--- src/rtl/z_pkg.sv ---
// Shared types and line levels for the Z-stream frame deserializer.
package z_pkg;

    typedef enum logic [1:0] {
        S_IDLE   = 2'd0,
        S_DATA   = 2'd1,
        S_STOP   = 2'd2,
        S_PARITY = 2'd3
    } z_state_t;

    localparam logic Z_IDLE_LVL  = 1'b0;
    localparam logic Z_START_LVL = 1'b1;
    localparam logic Z_STOP_LVL  = 1'b0;

endpackage

--- src/rtl/z_out_slot.sv ---
// Single-entry DATA/DVALID holding register with load/drain/overrun decision
// and a wrapping count of delivered frames.
module z_out_slot #(
    parameter int WIDTH = 4,
    parameter int CNT_W = 5
) (
    input  logic             clk,
    input  logic             rst,
    input  logic             load,
    input  logic [WIDTH-1:0] din,
    input  logic             dready,
    output logic [WIDTH-1:0] data,
    output logic             dvalid,
    output logic [CNT_W-1:0] frames,
    output logic             overrun
);

    logic accept;

    // A slot being drained on this edge can take a new word at the same time.
    assign accept  = load && (!dvalid || dready);
    assign overrun = load && !accept;

    always_ff @(posedge clk or posedge rst) begin
        if (rst) begin
            data   <= '0;
            dvalid <= 1'b0;
            frames <= '0;
        end else if (accept) begin
            data   <= din;
            dvalid <= 1'b1;
            frames <= frames + 1'b1;
        end else if (dvalid && dready) begin
            dvalid <= 1'b0;
        end
    end

endmodule

--- src/rtl/z_frame_deserializer.sv ---
// Deframes the serial Z stream (start, WIDTH data bits MSB first, stop) into words.
// Build with Z_DESER_PARITY_CHECK_EN to add an even-parity bit before the stop bit and the PERR flag.
module z_frame_deserializer
    import z_pkg::*;
#(
    parameter int WIDTH = 4,
    parameter int CNT_W = 5
) (
    input  logic             CLK,
    input  logic             RST,
    input  logic             Z,
    input  logic             Z_VALID,
    output logic [WIDTH-1:0] DATA,
    output logic             DVALID,
    input  logic             DREADY,
    output logic             FERR,
    output logic             OVR,
    input  logic             CLR_ERR,
`ifdef Z_DESER_PARITY_CHECK_EN
    output logic             PERR,
`endif
    output logic [CNT_W-1:0] FRAMES
);

    z_state_t         state_reg, state_next;
    logic [WIDTH-1:0] shift_reg, shift_next;
    logic [CNT_W-1:0] cnt_reg, cnt_next;
    logic             par_bad_reg, par_bad_next;
    logic             load;
    logic             ferr_set;
    logic             perr_set;
    logic             ovr_set;

    always_ff @(posedge CLK or posedge RST) begin
        if (RST) begin
            state_reg   <= S_IDLE;
            shift_reg   <= '0;
            cnt_reg     <= '0;
            par_bad_reg <= 1'b0;
        end else begin
            state_reg   <= state_next;
            shift_reg   <= shift_next;
            cnt_reg     <= cnt_next;
            par_bad_reg <= par_bad_next;
        end
    end

    always_comb begin
        state_next   = state_reg;
        shift_next   = shift_reg;
        cnt_next     = cnt_reg;
        par_bad_next = par_bad_reg;
        load         = 1'b0;
        ferr_set     = 1'b0;
        perr_set     = 1'b0;
        if (Z_VALID) begin
            case (state_reg)
                S_IDLE: begin
                    if (Z == Z_START_LVL) begin
                        state_next   = S_DATA;
                        cnt_next     = '0;
                        par_bad_next = 1'b0;
                    end
                end
                S_DATA: begin
                    shift_next = {shift_reg[WIDTH-2:0], Z};
                    cnt_next   = cnt_reg + 1'b1;
                    if (cnt_reg == CNT_W'(WIDTH - 1)) begin
`ifdef Z_DESER_PARITY_CHECK_EN
                        state_next = S_PARITY;
`else
                        state_next = S_STOP;
`endif
                    end
                end
`ifdef Z_DESER_PARITY_CHECK_EN
                S_PARITY: begin
                    if ((^shift_reg) != Z) begin
                        perr_set     = 1'b1;
                        par_bad_next = 1'b1;
                    end
                    state_next = S_STOP;
                end
`endif
                S_STOP: begin
                    if (Z == Z_STOP_LVL) begin
                        load       = !par_bad_reg;
                        state_next = S_IDLE;
                    end else begin
                        // A high stop bit is taken as the start bit of the next frame.
                        ferr_set     = 1'b1;
                        state_next   = S_DATA;
                        cnt_next     = '0;
                        par_bad_next = 1'b0;
                    end
                end
                default: state_next = S_IDLE;
            endcase
        end
    end

    z_out_slot #(
        .WIDTH(WIDTH),
        .CNT_W(CNT_W)
    ) u_slot (
        .clk    (CLK),
        .rst    (RST),
        .load   (load),
        .din    (shift_reg),
        .dready (DREADY),
        .data   (DATA),
        .dvalid (DVALID),
        .frames (FRAMES),
        .overrun(ovr_set)
    );

    // Sticky flags: a new error event beats a simultaneous clear.
    always_ff @(posedge CLK or posedge RST) begin
        if (RST) begin
            FERR <= 1'b0;
            OVR  <= 1'b0;
        end else begin
            FERR <= ferr_set | (FERR & ~CLR_ERR);
            OVR  <= ovr_set | (OVR & ~CLR_ERR);
        end
    end

`ifdef Z_DESER_PARITY_CHECK_EN
    always_ff @(posedge CLK or posedge RST) begin
        if (RST) begin
            PERR <= 1'b0;
        end else begin
            PERR <= perr_set | (PERR & ~CLR_ERR);
        end
    end
`endif

endmodule
--- config.mk ---
export PLATFORM = ihp-sg13g2
export DESIGN_NAME = z_frame_deserializer
export DESIGN_NICKNAME = d
export VERILOG_FILES = /design/src/rtl/z_pkg.sv /design/src/rtl/z_out_slot.sv /design/src/rtl/z_frame_deserializer.sv
export SDC_FILE = /design/constraint.sdc
export NUM_CORES = 1
export LEC_CHECK = 0
export BUFFER_PORTS_ARGS = -buffer_cell sg13g2_buf_4
export CAP_MARGIN = 5
export CORE_MARGIN = 22
export CORE_UTILIZATION = 39
export DETAILED_ROUTE_END_ITERATION = 8
export PLACE_DENSITY = 0.62
export SYNTH_ARGS = -nofsm -noshare
export SYNTH_HDL_FRONTEND = slang
export SYNTH_SLANG_ARGS = --single-unit
--- constraint.sdc ---
create_clock -name CLK -period 1 [get_ports CLK]
set_clock_uncertainty 0.2 [all_clocks]
set_input_delay 0.05 -clock CLK [delete_from_list [all_inputs] [get_ports CLK]]
set_output_delay 0.05 -clock CLK [all_outputs]
set_load 0.02 [all_outputs]
--- ihp-sg13g2_excerpts/config.mk ---
# From ihp-sg13g2/config.mk (excerpt)
# The design's config.mk overrides what is set with ?=.
export DONT_USE_CELLS += \
sg13g2_lgcp_1 \
sg13g2_sighold \
sg13g2_slgcp_1 \
sg13g2_dfrbp_2
export CORE_MARGIN ?= 17.5
export PLACE_DENSITY ?= 0.65
export MIN_ROUTING_LAYER    ?= Metal2
export MAX_ROUTING_LAYER    ?= Metal5
--- ihp-sg13g2_excerpts/tech.lef ---
# From ihp-sg13g2/lef/sg13g2_tech.lef (excerpt)
LAYER Metal2
  TYPE ROUTING ;
  DIRECTION VERTICAL ;
  PITCH 0.48 ;
  WIDTH 0.20 ;
END Metal2
LAYER Metal3
  TYPE ROUTING ;
  DIRECTION HORIZONTAL ;
  PITCH 0.42 ;
  WIDTH 0.20 ;
END Metal3
LAYER Metal4
  TYPE ROUTING ;
  DIRECTION VERTICAL ;
  PITCH 0.48 ;
  WIDTH 0.20 ;
END Metal4
LAYER Metal5
  TYPE ROUTING ;
  DIRECTION HORIZONTAL ;
  PITCH 0.42 ;
  WIDTH 0.20 ;
END Metal5
# From ihp-sg13g2/lef/sg13g2_stdcell.lef (excerpt)
SITE CoreSite
  CLASS CORE ;
  SIZE 0.48 BY 3.78 ;
END CoreSite
--- ihp-sg13g2_excerpts/setRC.tcl ---
# From ihp-sg13g2/setRC.tcl (excerpt)
# Resistance in kohm and capacitance in pF, per um of wire. Final timing uses extracted values instead.
set_layer_rc -layer Metal2 -resistance 2.53519E-03 -capacitance 1.69121E-04
set_layer_rc -layer Metal3 -resistance 1.54329E-03 -capacitance 1.82832E-04
set_layer_rc -layer Metal4 -resistance 6.31424E-04 -capacitance 1.66454E-04
set_layer_rc -layer Metal5 -resistance 6.84051E-04 -capacitance 8.57431E-05
set_wire_rc -signal -resistance 2.07259E-03 -capacitance 1.73072E-04
set_wire_rc -clock -resistance 2.48603E-03 -capacitance 1.44812E-04
--- ihp-sg13g2_excerpts/cells.lib ---
/* An excerpt, not the whole library; the values are those that the flow read. It holds, for a
   selection of cell families, the type with the most instances after synthesis of the first run.
   Some cells of the worst setup path after layout of the first run are included. Delay tables are
   given for some arcs of that path. Of an arc's conditions, only those that set its delay on the
   path are kept. The other tables are samples, cut to their first index points. Everything else is
   left out. */
/* ihp-sg13g2/lib/sg13g2_stdcell_typ_1p20V_25C.lib */
library (sg13g2_stdcell_typ_1p20V_25C) {
  delay_model : table_lookup;
  capacitive_load_unit (1,pf);
  leakage_power_unit : "1pW";
  time_unit : "1ns";
  voltage_unit : "1V";
  nom_temperature : 25;
  nom_voltage : 1.2;
  operating_conditions (sg13g2_stdcell_typ_1p20V_25C) {
    process : 1;
    temperature : 25;
    voltage : 1.2;
  }
  power_lut_template (POWER_7x7ds1) {
    variable_1 : input_transition_time;
    variable_2 : total_output_net_capacitance;
  }
  lu_table_template (TIMING_DELAY_7x7ds1) {
    variable_1 : input_net_transition;
    variable_2 : total_output_net_capacitance;
  }
  power_lut_template (passive_POWER_7x1ds1) {
    variable_1 : input_transition_time;
  }
  cell (sg13g2_buf_4) {
    area : 14.5152;
    pin (X) {
      direction : "output";
      function : "A";
      timing () {
        related_pin : "A";
        timing_sense : positive_unate;
        timing_type : combinational;
        cell_fall (TIMING_DELAY_7x7ds1) {
          index_1 ("0.0186, 0.0966, 0.174, 0.3294, 0.6408, 1.263, 2.5074");
          index_2 ("0.001, 0.0936, 0.156, 0.2592, 0.432, 0.72, 1.2");
          values ( \
            "0.0624446, 0.126646, 0.162059, 0.219971, 0.3164, 0.47678, 0.744084", \
            "0.0998451, 0.165055, 0.200625, 0.258456, 0.354944, 0.515315, 0.782426", \
            "0.124525, 0.191821, 0.227359, 0.285247, 0.381483, 0.541902, 0.809068", \
            "0.159644, 0.231784, 0.267445, 0.325087, 0.421314, 0.581694, 0.848629", \
            "0.206049, 0.287523, 0.324136, 0.381138, 0.476863, 0.636349, 0.903047", \
            "0.260422, 0.356317, 0.393672, 0.451581, 0.546171, 0.704788, 0.970741", \
            "0.316414, 0.433542, 0.476436, 0.536923, 0.632485, 0.792146, 1.05667" \
          );
        }
      }
    }
    pin (A) {
      direction : "input";
      capacitance : 0.00370215;
    }
  }
  cell (sg13g2_dfrbpq_1) {
    area : 48.9888;
    cell_leakage_power : 510.516;
    pin (Q) {
      direction : "output";
      function : "IQ";
    }
    pin (CLK) {
      direction : "input";
      capacitance : 0.00276968;
      internal_power () {
        rise_power (passive_POWER_7x1ds1) {
          index_1 ("0.0186, 0.0966, 0.174");
          values ( \
            "0.0110468, 0.0106605, 0.0106869" \
          );
        }
      }
    }
    pin (D) {
      direction : "input";
      capacitance : 0.00141962;
    }
    pin (RESET_B) {
      direction : "input";
      capacitance : 0.00508666;
    }
    ff (IQ,IQN) {
      clear : "RESET_B'";
      clocked_on : "CLK";
      next_state : "D";
    }
  }
  cell (sg13g2_inv_1) {
    area : 5.4432;
    cell_leakage_power : 63.0032;
    pin (Y) {
      direction : "output";
      function : "!(A)";
    }
    pin (A) {
      direction : "input";
      capacitance : 0.00286745;
    }
  }
  cell (sg13g2_mux2_2) {
    area : 19.9584;
    pin (X) {
      direction : "output";
      function : "(!S*A0)+(S*A1)";
      timing () {
        related_pin : "S";
        timing_sense : positive_unate;
        timing_type : combinational;
        when : "(!A0 * A1)";
        cell_fall (TIMING_DELAY_7x7ds1) {
          index_1 ("0.0186, 0.0966, 0.174, 0.3294, 0.6408, 1.263, 2.5074");
          index_2 ("0.001, 0.0468, 0.078, 0.1296, 0.216, 0.36, 0.6");
          values ( \
            "0.129359, 0.208098, 0.245825, 0.305099, 0.401617, 0.561606, 0.827789", \
            "0.16078, 0.239513, 0.277549, 0.336717, 0.43339, 0.593449, 0.860206", \
            "0.184982, 0.264767, 0.302877, 0.362261, 0.45912, 0.619209, 0.885455", \
            "0.22366, 0.306787, 0.345415, 0.405203, 0.502309, 0.662273, 0.928614", \
            "0.281418, 0.371096, 0.410847, 0.471371, 0.568473, 0.729071, 0.995039", \
            "0.359791, 0.461775, 0.503719, 0.566228, 0.663517, 0.823924, 1.09", \
            "0.466823, 0.587272, 0.633691, 0.699675, 0.7999, 0.959665, 1.22613" \
          );
        }
      }
    }
    pin (A0) {
      direction : "input";
      capacitance : 0.00277208;
    }
    pin (A1) {
      direction : "input";
      capacitance : 0.00287527;
    }
    pin (S) {
      direction : "input";
      capacitance : 0.00504218;
    }
  }
  cell (sg13g2_nor2_1) {
    area : 7.2576;
    cell_leakage_power : 82.9235;
    pin (Y) {
      direction : "output";
      function : "!(A+B)";
      internal_power () {
        related_pin : "B";
        rise_power (POWER_7x7ds1) {
          index_1 ("0.0186, 0.0966");
          index_2 ("0.001, 0.0234, 0.039");
          values ( \
            "0.00214703, 0.00254861, 0.00255102", \
            "0.00206685, 0.00230515, 0.00233929" \
          );
        }
      }
    }
    pin (A) {
      direction : "input";
      capacitance : 0.00304068;
    }
    pin (B) {
      direction : "input";
      capacitance : 0.00291906;
    }
  }
}
* Cells and area after synthesis of the first run, for the excerpt's cell types *
instances and area
  cell type                      number  total area (sq um)
  dfrbpq_1                       23      1126.7
  nor2_1                         8       58.1
  inv_1                          8       43.5
  mux2_2                         4       79.8
  buf_4                          1       14.5
  types not in the excerpt (19)  43      486.2
  all cells                      87      1808.9

* Cell delays on the worst setup path of the routed design of the first run *
Loads are pin plus wire capacitance. Wire resistance can move a delay away from a plain table lookup.

launch
  path kind = reg2reg
  clock arrival at the launching flip-flop = 0.2055 ns

arc by arc
  cell type  arc     transitions  input wire delay (ns)  input transition (ns)  fanout  load (pF)  arc delay (ns)
  dfrbpq_2   CLK->Q  rise->fall   0.0000                 0.0697                 3       0.0147     0.2099
  nor2b_2    A->Y    fall->rise   0.0001                 0.0355                 2       0.0068     0.0526
  nand4_1    A->Y    rise->fall   0.0000                 0.0472                 1       0.0055     0.1030
  buf_4      A->X    fall->fall   0.0000                 0.0977                 6       0.0356     0.1244
  buf_8      A->X    fall->fall   0.0001                 0.0424                 4       0.0254     0.0830
  mux2_2     S->X    fall->fall   0.0002                 0.0254                 1       0.0029     0.1354

end of the path
  data arrival time = 0.9144 ns
  required time = 0.8879 ns
  setup slack = -0.0266 ns

==> impl_metrics.ini, run 1 <==
[run_status]
status = finished with violations
violations = negative hold slack, negative setup slack

[timing]
post-route-min-period_ps = 1030
final_hold_violating_endpoints = 2
finalMaxSlewViolations = 0
rsz0062_at_grt = true
post-route-period-util = 1.03
finalWorstSetupSlack_ps = -26.6
setup-violations-final = 9
tightest_slew_ps = 219
fanout_violations = 0
timing.hold.ws_ps = -54.5
slew_margin_rel = 0.913
max_freq_mhz = 974

[clock_tree]
cts.sink_count = 23
cts.path.max_buffers = 2
clock_latency_ps = 210
cts_tree = done
clock_tree.htree_level_count = 2
cts_buffers = 5
cts_root_buf = sg13g2_buf_2
clk_pin_slew_ps = 70

[pwr]
power_dens_cells_mw_per_mm2 = 1090
seq_power_share = 0.649
post-layout-total-power_uw = 2620
static-leakage-power_uw = 0.137
max-vdd-ir-drop_v = 0.00492
net-switching-power_uw = 553
power.share.switching = 0.211
clock_power_share = 0.122
p_comb_frac = 0.229
p_int_uw = 2060

[placement]
detailedPlacementHpwl_um = 2050
dp_worst_setup_slack_ps = -34.7
placed_cells = 117
post_detailed_placement_cell_area_mm2 = 0.00219
gpl.final_weighted_congestion = 0.467
port-buffer-count = 17

[drt]
avgRoutedWirePerCell_um = 21.0
number_of_vias_per_cell_after_detailed_routing = 5.39
metal3WireLength_um = 1130
drt_first_iter_violations = 44
dr_total_vias = 722
detail_route.wirelength_um = 2820
drc = 0
detailedRoute.firstPassIterationCount = 2
detail-route-antenna-nets = 0
route.layer.metal2.wl_um = 1680
wl_metal4_um = 7

[floorplan]
initial_utilization = 0.416
die_x_um = 112
floorplan.die.height_um = 112
die_area_mm2 = 0.0126
placementRows = 17
num_tap_cells = 0
fp.coreArea_mm2 = 0.00435
pin_count = 18

[cells_and_area]
area_growth_syn_to_layout_pct = 33.0
seq_area_mm2 = 0.00113
finish.net_count = 139
multi_input_area_um2 = 642
fin_cells = 134
fillerInstances = 234
cell_area_after_layout_mm2 = 0.00241
diodes = 0
drive_gt1_frac = 0.343

[worst_setup_path]
crit_path_top_delay_cell = sg13g2_dfrbpq_2
cp.required_ps = 890
crit_path_max_fanout = 6
worst-path-buf-inv = 2
cp_class = flop to flop
startpoint_type = flop
critPathTopFamily = flip-flops
critPathArrivalTime_ps = 910
element_type_at_the_critical_path_end = flop
largest_stage_delay_on_the_critical_path_ps = 210
cp_cell_sequence = nor2b_2, nand4_1, buf_4, buf_8, mux2_2

[synthesis]
ys_dominant_reg_cell = sg13g2_dfrbpq_1
synthesis.yosys.warnings = 1
syn-instance-count = 87
avgSynthCellArea_um2 = 20.8
portion_of_the_post_synthesis_area_used_by_sequential_elements = 0.623
yosysUniqueCellTypes = 24
synth_top_area_cell = sg13g2_dfrbpq_1
synth_top_area_frac = 0.623
synth.cell_area_mm2 = 0.00181
cell_with_the_most_instances_after_synthesis = sg13g2_dfrbpq_1
synthTopCellsByArea = sg13g2_dfrbpq_1 (62%), sg13g2_xnor2_1 (4.8%), sg13g2_mux2_2 (4.4%), sg13g2_nor2_1 (3.2%), sg13g2_mux2_1 (3.0%)
post_synth_most_frequent_cells = sg13g2_dfrbpq_1 (23), sg13g2_inv_1 (8), sg13g2_nor2_1 (8)
ys_seq_elements = 23
synth_fp_nets = 93

[global_route]
grt_start_max_net_pins = 9
grt_pass1_wl_um = 4710
grt_pass1_vias = 786
grt.overflow.total = 0
gr-usage-all-layers = 0.0356
antenna_found_initial = 0

[run]
maxCapViolCount = 0

[worst_hold_path]
min_path_type = primary input to flop
==> cells by family (layout without fill, tap and decap cells) <==
group                  Yosys count  count (layout)  synth area share
multiplexers                     7               7            0.0742
buffers and inverters           11              58            0.0411
AO/OA/AOI/OAI                    6               6            0.0331
AND/OR/NAND/NOR                 31              31             0.156
XOR/XNOR                         9               9            0.0722
flip-flops                      23              23             0.623
==> what timing repair did <==
item / 4_1_cts / 5_1_grt
setup buffers: 2 / 2
pin swaps: 4 / 9
setup endpoints to repair: 16 / 21
hold buffers: 4 / 1
resized for setup: 4 / 6
hold endpoints to repair: 9 / 4
==> cell usage in the layout, fill, tap and decap left out, drive strengths merged <==
master and n:
buf 44, a22oi 1, nor2 8, xor2 3, nand2 7, a21o 1, nand4 1, and2 1
nor4 1, xnor2 6, dfrbpq 23, nand3b 2, nor3 4, nand3 1, dlygate4sd3 5, inv 9
mux2 7, o21ai 4, nor2b 2, nand2b 4
==> path summary, 6_finish.rpt <==
kind,from,end,slack [ps],cells past startpoint
setup / recovery,state_reg[0]$_DFFE_PP0P_,u_slot.data[3]$_DFFE_PP0P_,-30,5
hold / removal,DREADY,u_slot.dvalid$_DFFE_PP0P_,-50,4
setup reg to reg,state_reg[0]$_DFFE_PP0P_,u_slot.data[3]$_DFFE_PP0P_,-30,5
hold reg to reg,u_slot.frames[4]$_DFFE_PP0P_,u_slot.frames[4]$_DFFE_PP0P_,90,1
max in group asynchronous,RST,u_slot.data[3]$_DFFE_PP0P_,50,4
min in group asynchronous,RST,u_slot.frames[1]$_DFFE_PP0P_,250,3
==> layer usage <==
| layer | vias up | global-route usage | part of all wire |
|---|---|---|---|
| Metal2 | 325 | 0.0943 | 0.60 |
| Metal4 | 0 | 0 | 0.0025 |
| Metal3 | 4 | 0.0533 | 0.40 |
| Metal1 | 393 | - | - |
| Metal5 | - | 0 | 0 |
==> worst register-to-register path, stage by stage, from the launching register on <==
cell             delay, ps
sg13g2_dfrbpq_2        210
sg13g2_nor2b_2          50
sg13g2_nand4_1         100
sg13g2_buf_4           120
sg13g2_buf_8            80
sg13g2_mux2_2          140
==> power by group through the flow <==
stage / logic (uW) / clock network [uW] / registers (uW)
finish: 600 / 319 / 1700
global route: 657 / 365 / 1720
CTS: 577 / 331 / 1700
detailed placement: 544 / 0 / 1720
global placement: 532 / 0 / 1720
floorplan: 272 / 0 / 1740
==> through the flow <==
| stage | setup TNS, ps | utilization |
|---|---|---|
| 2_1_floorplan | -3.93 | - |
| 6_report | -163 | 0.553 |
| 3_3_place_gp | -135 | 0.504 |
| 4_1_cts | -104 | 0.543 |
| 5_1_grt | -1350 | 0.553 |
| 3_5_place_dp | -285 | 0.504 |
==> cell type report <==
cell class              instances  share of cell area
flip-flops and latches         23               0.471
repair buffers                 42               0.217
clock buffers                   7              0.0249
inverters                       8              0.0181
clock inverters                 1             0.00226
multi-input cells              53               0.267
(Power assumes the default switching activity.)
==> run 2, diff against run 1 <==
BUFFER_PORTS_ARGS = -buffer_cell sg13g2_buf_2   (was -buffer_cell sg13g2_buf_4)
==> run 2 against run 1 <==
Effect of this change:
- the run still ends with negative hold slack, negative setup slack unresolved
- critical path type unchanged
- highest routed layer unchanged
- sequential power about the same
- worst setup slack got worse by 28 ps
- critical endpoint is now u_slot.data[2]$_DFFE_PP0P_
- register-to-register slack got worse by 30 ps
- fmax decreased by 2.7%
- combinational power decreased by 7.8%
- largest cell class unchanged
- clock-buffer cell count unchanged
- sequential share of layout area increased by 1.2 points
==> impl_metrics.ini, run 2 (synthesis gave the netlist of run 1 again) <==
[pwr]
power.share.switching = 0.215
p_comb_frac = 0.215
net-switching-power_uw = 554
clock_power_share = 0.126
power_dens_cells_mw_per_mm2 = 1100
max-vdd-ir-drop_v = 0.00676
p_int_uw = 2020
seq_power_share = 0.659
static-leakage-power_uw = 0.137

[timing]
post-route-period-util = 1.05
finalWorstSetupSlack_ps = -54.9
finalMaxSlewViolations = 0
tightest_slew_ps = 175
tns_setup_ps = -281
rsz0062_at_grt = true
fanout_violations = 0
final_hold_violating_endpoints = 2
setup-violations-final = 9
timing.hold.ws_ps = -67.5
slew_margin_rel = 0.930
post-route-min-period_ps = 1050
max_freq_mhz = 948

[clock_tree]
cts_root_buf = sg13g2_buf_2
cts.path.max_buffers = 2
cts_tree = done
clock_tree.htree_level_count = 2
postCtsHoldBufs = 5
cts.sink_count = 23
clock_latency_ps = 200
clk_pin_slew_ps = 70
cts_buffers = 5

[drt]
avgRoutedWirePerCell_um = 21.1
detail-route-antenna-nets = 0
drt_first_iter_violations = 39
detailedRoute.firstPassIterationCount = 4
detail_route.wirelength_um = 2910
route.layer.metal2.wl_um = 1680
drc = 0
metal3WireLength_um = 1180
number_of_vias_per_cell_after_detailed_routing = 5.18
dr_total_vias = 715
wl_metal4_um = 52

[run_status]
status = finished with violations
violations = negative hold slack, negative setup slack

[floorplan]
num_tap_cells = 0
fp.coreArea_mm2 = 0.00435
floorplan.die.height_um = 112
initial_utilization = 0.416
pin_count = 18
die_x_um = 112
die_area_mm2 = 0.0126
placementRows = 17

[worst_setup_path]
reg2reg_setup_slack_ps = -50
crit_start = u_slot.dvalid$_DFFE_PP0P_
cp_cell_sequence = nand2b_1, nand4_1, buf_4, buf_8, mux2_2
worstReg2RegEnd = u_slot.data[2]$_DFFE_PP0P_
crit_path_top_delay_cell = sg13g2_dfrbpq_2
reg2reg_from = u_slot.dvalid$_DFFE_PP0P_
critPathArrivalTime_ps = 950
r2r_cell_count = 5
cp_class = flop to flop
startpoint_type = flop
element_type_at_the_critical_path_end = flop
crit_path_max_fanout = 8
cp.required_ps = 890
crit_end = u_slot.data[2]$_DFFE_PP0P_
largest_stage_delay_on_the_critical_path_ps = 200

[placement]
post_detailed_placement_cell_area_mm2 = 0.00213
detailedPlacementHpwl_um = 2080
port-buffer-count = 17
gpl.final_weighted_congestion = 0.470

[cells_and_area]
drive_gt1_frac = 0.312
area_growth_syn_to_layout_pct = 29.4
final_core_util = 0.538
finish.net_count = 143
layout_commonest_cell = sg13g2_buf_2
layout_common_cells = sg13g2_buf_2 (25), sg13g2_dfrbpq_1 (21), sg13g2_buf_1 (19)
cell_area_after_layout_mm2 = 0.00234
diodes = 0
fillerInstances = 251

[global_route]
antenna_found_initial = 0
grt_start_max_net_pins = 9
grt_pass1_wl_um = 4750
grt.overflow.total = 0
gr-usage-all-layers = 0.0360
grt_pass1_vias = 766

[worst_hold_path]
min_path_type = primary input to flop
timing.hold.worst.start = DREADY

[run]
maxCapViolCount = 0
## run 2: cell count changes in the layout (fill, tap and decap cells not counted)
cell,previous run,this run
sg13g2_nor2_1,6,7
sg13g2_buf_4,18,2
sg13g2_buf_1,14,19
sg13g2_dfrbpq_1,20,21
sg13g2_dfrbpq_2,3,2
sg13g2_nor2_2,2,1
sg13g2_buf_2,10,25
## run 2: what timing repair did
action                                 CTS  global route
setup endpoints to repair               17            20
pin swaps                                3             0
setup buffers                            2             0
endpoints found under the hold margin   12             2
resized for setup                        5             2
## run 2: area by class of cell
type | instances | area (um2) | area share
clock buffers | 7 | 59.9 | 0.0256
multi-input cells | 53 | 639 | 0.273
repair buffers | 46 | 463 | 0.198
flip-flops and latches | 23 | 1130 | 0.483
inverters | 8 | 43.5 | 0.0186
clock inverters | 1 | 5.44 | 0.00233
## run 2: how the worst min path moves through the flow
stage	end	depth (start not counted)	slack (ps)
5_1_grt	OVR$_DFF_PP0_	4	-60
4_1_cts	OVR$_DFF_PP0_	4	-70
2_1_floorplan	OVR$_DFF_PP0_	3	-20
6_report	OVR$_DFF_PP0_	4	-70
3_3_place_gp	OVR$_DFF_PP0_	4	40
3_5_place_dp	OVR$_DFF_PP0_	4	50
## run 2: through the flow
step                      std cells  worst slack (ps)  power (uW)  hold WS (ps)
after global placement          123             -54.1        2210          43.8
after global routing            138              -127        2700         -59.4
final                           138             -54.9        2570         -67.5
after CTS                       138             -48.6        2580         -73.0
after detailed placement        123             -71.7        2220          45.7
after floorplan                  87             -3.93        2020         -21.2
## run 2: critical path, delay by kind of cell, from the launching register on
| family | cells | cell delay (ps) |
|---|---|---|
| muxes | 1 | 140 |
| buffers and inverters | 2 | 220 |
| DFF | 1 | 200 |
| and+or+nand+nor | 2 | 190 |
## run 2: per-layer routing
metal | share of wire | global-route usage
Metal2 | 0.58 | 0.0947
Metal3 | 0.40 | 0.0547
Metal4 | 0.018 | 0
Metal5 | 0 | 0
## run 2: power by group through the flow
stage	sequential, uW	combinational (uW)	clock (uW)
floorplan	1740	272	0
global placement	1710	501	0
detailed placement	1720	509	0
CTS	1700	550	332
global route	1720	615	365
finish	1690	553	323
==> run 3, diff against run 2 <==
CTS_BUF_LIST = sg13g2_buf_4   (was not set)
GPL_ROUTABILITY_DRIVEN = 0   (was not set)
==> run 3 against run 2 <==
Effect of this change:
- the flow still finishes with violations (negative hold slack, negative setup slack)
- core utilization grew 0.79 points
- die area unchanged
- global-route usage down 0.075 points
- worst setup slack got worse by 2.7 ps
- clock power up 25%
- highest routed layer unchanged
==> impl_metrics.ini, run 3 (synthesis gave the netlist of run 1 again) <==
[placement]
port-buffer-count = 17
post_detailed_placement_cell_area_mm2 = 0.00213
placed_cells = 123
detailedPlacementHpwl_um = 2080

[floorplan]
fp.coreArea_mm2 = 0.00435
floorplan.die.height_um = 112
placementRows = 17
num_tap_cells = 0
pin_count = 18
initial_utilization = 0.416
die_area_mm2 = 0.0126
die_x_um = 112

[worst_setup_path]
cp.required_ps = 870
element_type_at_the_critical_path_end = flop
critPathArrivalTime_ps = 930
startpoint_type = flop
cp_class = flop to flop
crit_path_max_fanout = 8

[cells_and_area]
finish.net_count = 144
drive_gt1_frac = 0.302
layout_common_cells = sg13g2_dfrbpq_1 (21), sg13g2_buf_2 (19), sg13g2_buf_1 (18)
fin_cells = 139
layout_commonest_cell = sg13g2_dfrbpq_1
diodes = 0
area_growth_syn_to_layout_pct = 31.3
cell_area_after_layout_mm2 = 0.00238
final_core_util = 0.546

[timing]
tightest_slew_ps = 178
finalMaxSlewViolations = 0
setup-violations-final = 9
post-route-period-util = 1.06
fanout_violations = 0
rsz0062_at_grt = true
slew_margin_rel = 0.929
finalWorstSetupSlack_ps = -57.6
max_freq_mhz = 946
timing.hold.ws_ps = -52.9
final_hold_violating_endpoints = 2
post-route-min-period_ps = 1060

[global_route]
grt_start_max_net_pins = 9
grt.overflow.total = 0
grt_pass1_vias = 763
antenna_found_initial = 0
gr-usage-all-layers = 0.0353
grt_pass1_wl_um = 4740

[clock_tree]
clock_tree.htree_level_count = 2
cts.sink_count = 23
cts_buffers = 5
cts.path.max_buffers = 2
clock_latency_ps = 190
postCtsHoldBufs = 5
cts_root_buf = sg13g2_buf_4
clk_pin_slew_ps = 50
cts_tree = done

[run_status]
status = finished with violations
violations = negative hold slack, negative setup slack

[worst_hold_path]
min_path_type = primary input to flop

[pwr]
static-leakage-power_uw = 0.136
post-layout-total-power_uw = 2660
max-vdd-ir-drop_v = 0.00556
power_dens_cells_mw_per_mm2 = 1120

[run]
maxCapViolCount = 0

[drt]
drt_first_iter_violations = 31
avgRoutedWirePerCell_um = 21.0
detail_route.wirelength_um = 2920
detail-route-antenna-nets = 0
detailedRoute.firstPassIterationCount = 4
dr_total_vias = 722
drc = 0
number_of_vias_per_cell_after_detailed_routing = 5.19
==> run 3: final cells by class <==
cell class	instances	area, um2
Timing Repair Buffer	47	475
Sequential cell	23	1130
Clock buffer	5	72.6
Clock inverter	3	16.3
Inverter	8	43.5
Fill cell	249	1970
Multi-Input combinational cell	53	637
==> run 3: routing by layer <==
metal   track usage  vias up  wire length (um)
Metal1            -      406                 -
Metal2       0.0873      308              1660
Metal4            0        0                45
Metal5            0        -                 0
Metal3       0.0576        8              1220
==> run 3: path summary, 6_finish.rpt <==
| path | start | to | slack, ps | cells after the start |
|---|---|---|---|---|
| setup / recovery | u_slot.dvalid$_DFFE_PP0P_ | u_slot.data[1]$_DFFE_PP0P_ | -60 | 5 |
| hold / removal | DREADY | OVR$_DFF_PP0_ | -50 | 4 |
| setup reg to reg | u_slot.dvalid$_DFFE_PP0P_ | u_slot.data[1]$_DFFE_PP0P_ | -60 | 5 |
| hold reg to reg | u_slot.frames[4]$_DFFE_PP0P_ | u_slot.frames[4]$_DFFE_PP0P_ | 80 | 1 |
| max in group asynchronous | RST | u_slot.data[1]$_DFFE_PP0P_ | 40 | 4 |
| min in group asynchronous | RST | shift_reg[0]$_DFFE_PP0P_ | 380 | 3 |
==> run 3: per-stage QoR <==
stage               hold slack [ps]  TNS, ps  setup WS (ps)
floorplan                     -21.2    -3.93          -3.93
global placement               43.8     -443          -54.1
detailed placement             45.7     -630          -71.7
CTS                           -54.9     -148          -39.2
global route                  -30.5    -1220           -112
finish                        -52.9     -274          -57.6
==> run 3: repair_timing <==
action	CTS	global route
resized for setup	6	1
endpoints found under the setup margin	16	26
pin swaps	3	0
hold endpoints to repair	12	2
setup buffers	2	1
==> run 3: worst max-delay path, cell delays in order (launching register included) <==
cell	delay, ps
sg13g2_dfrbpq_2	190
sg13g2_nand2b_1	50
sg13g2_nand4_1	140
sg13g2_buf_4	130
sg13g2_buf_1	80
sg13g2_mux2_2	140
==> run 3: report_power, final <==
group | internal [uW] | switching, uW
logic | 304 | 250
clock network | 194 | 209
registers | 1600 | 108
total | 2090 | 567
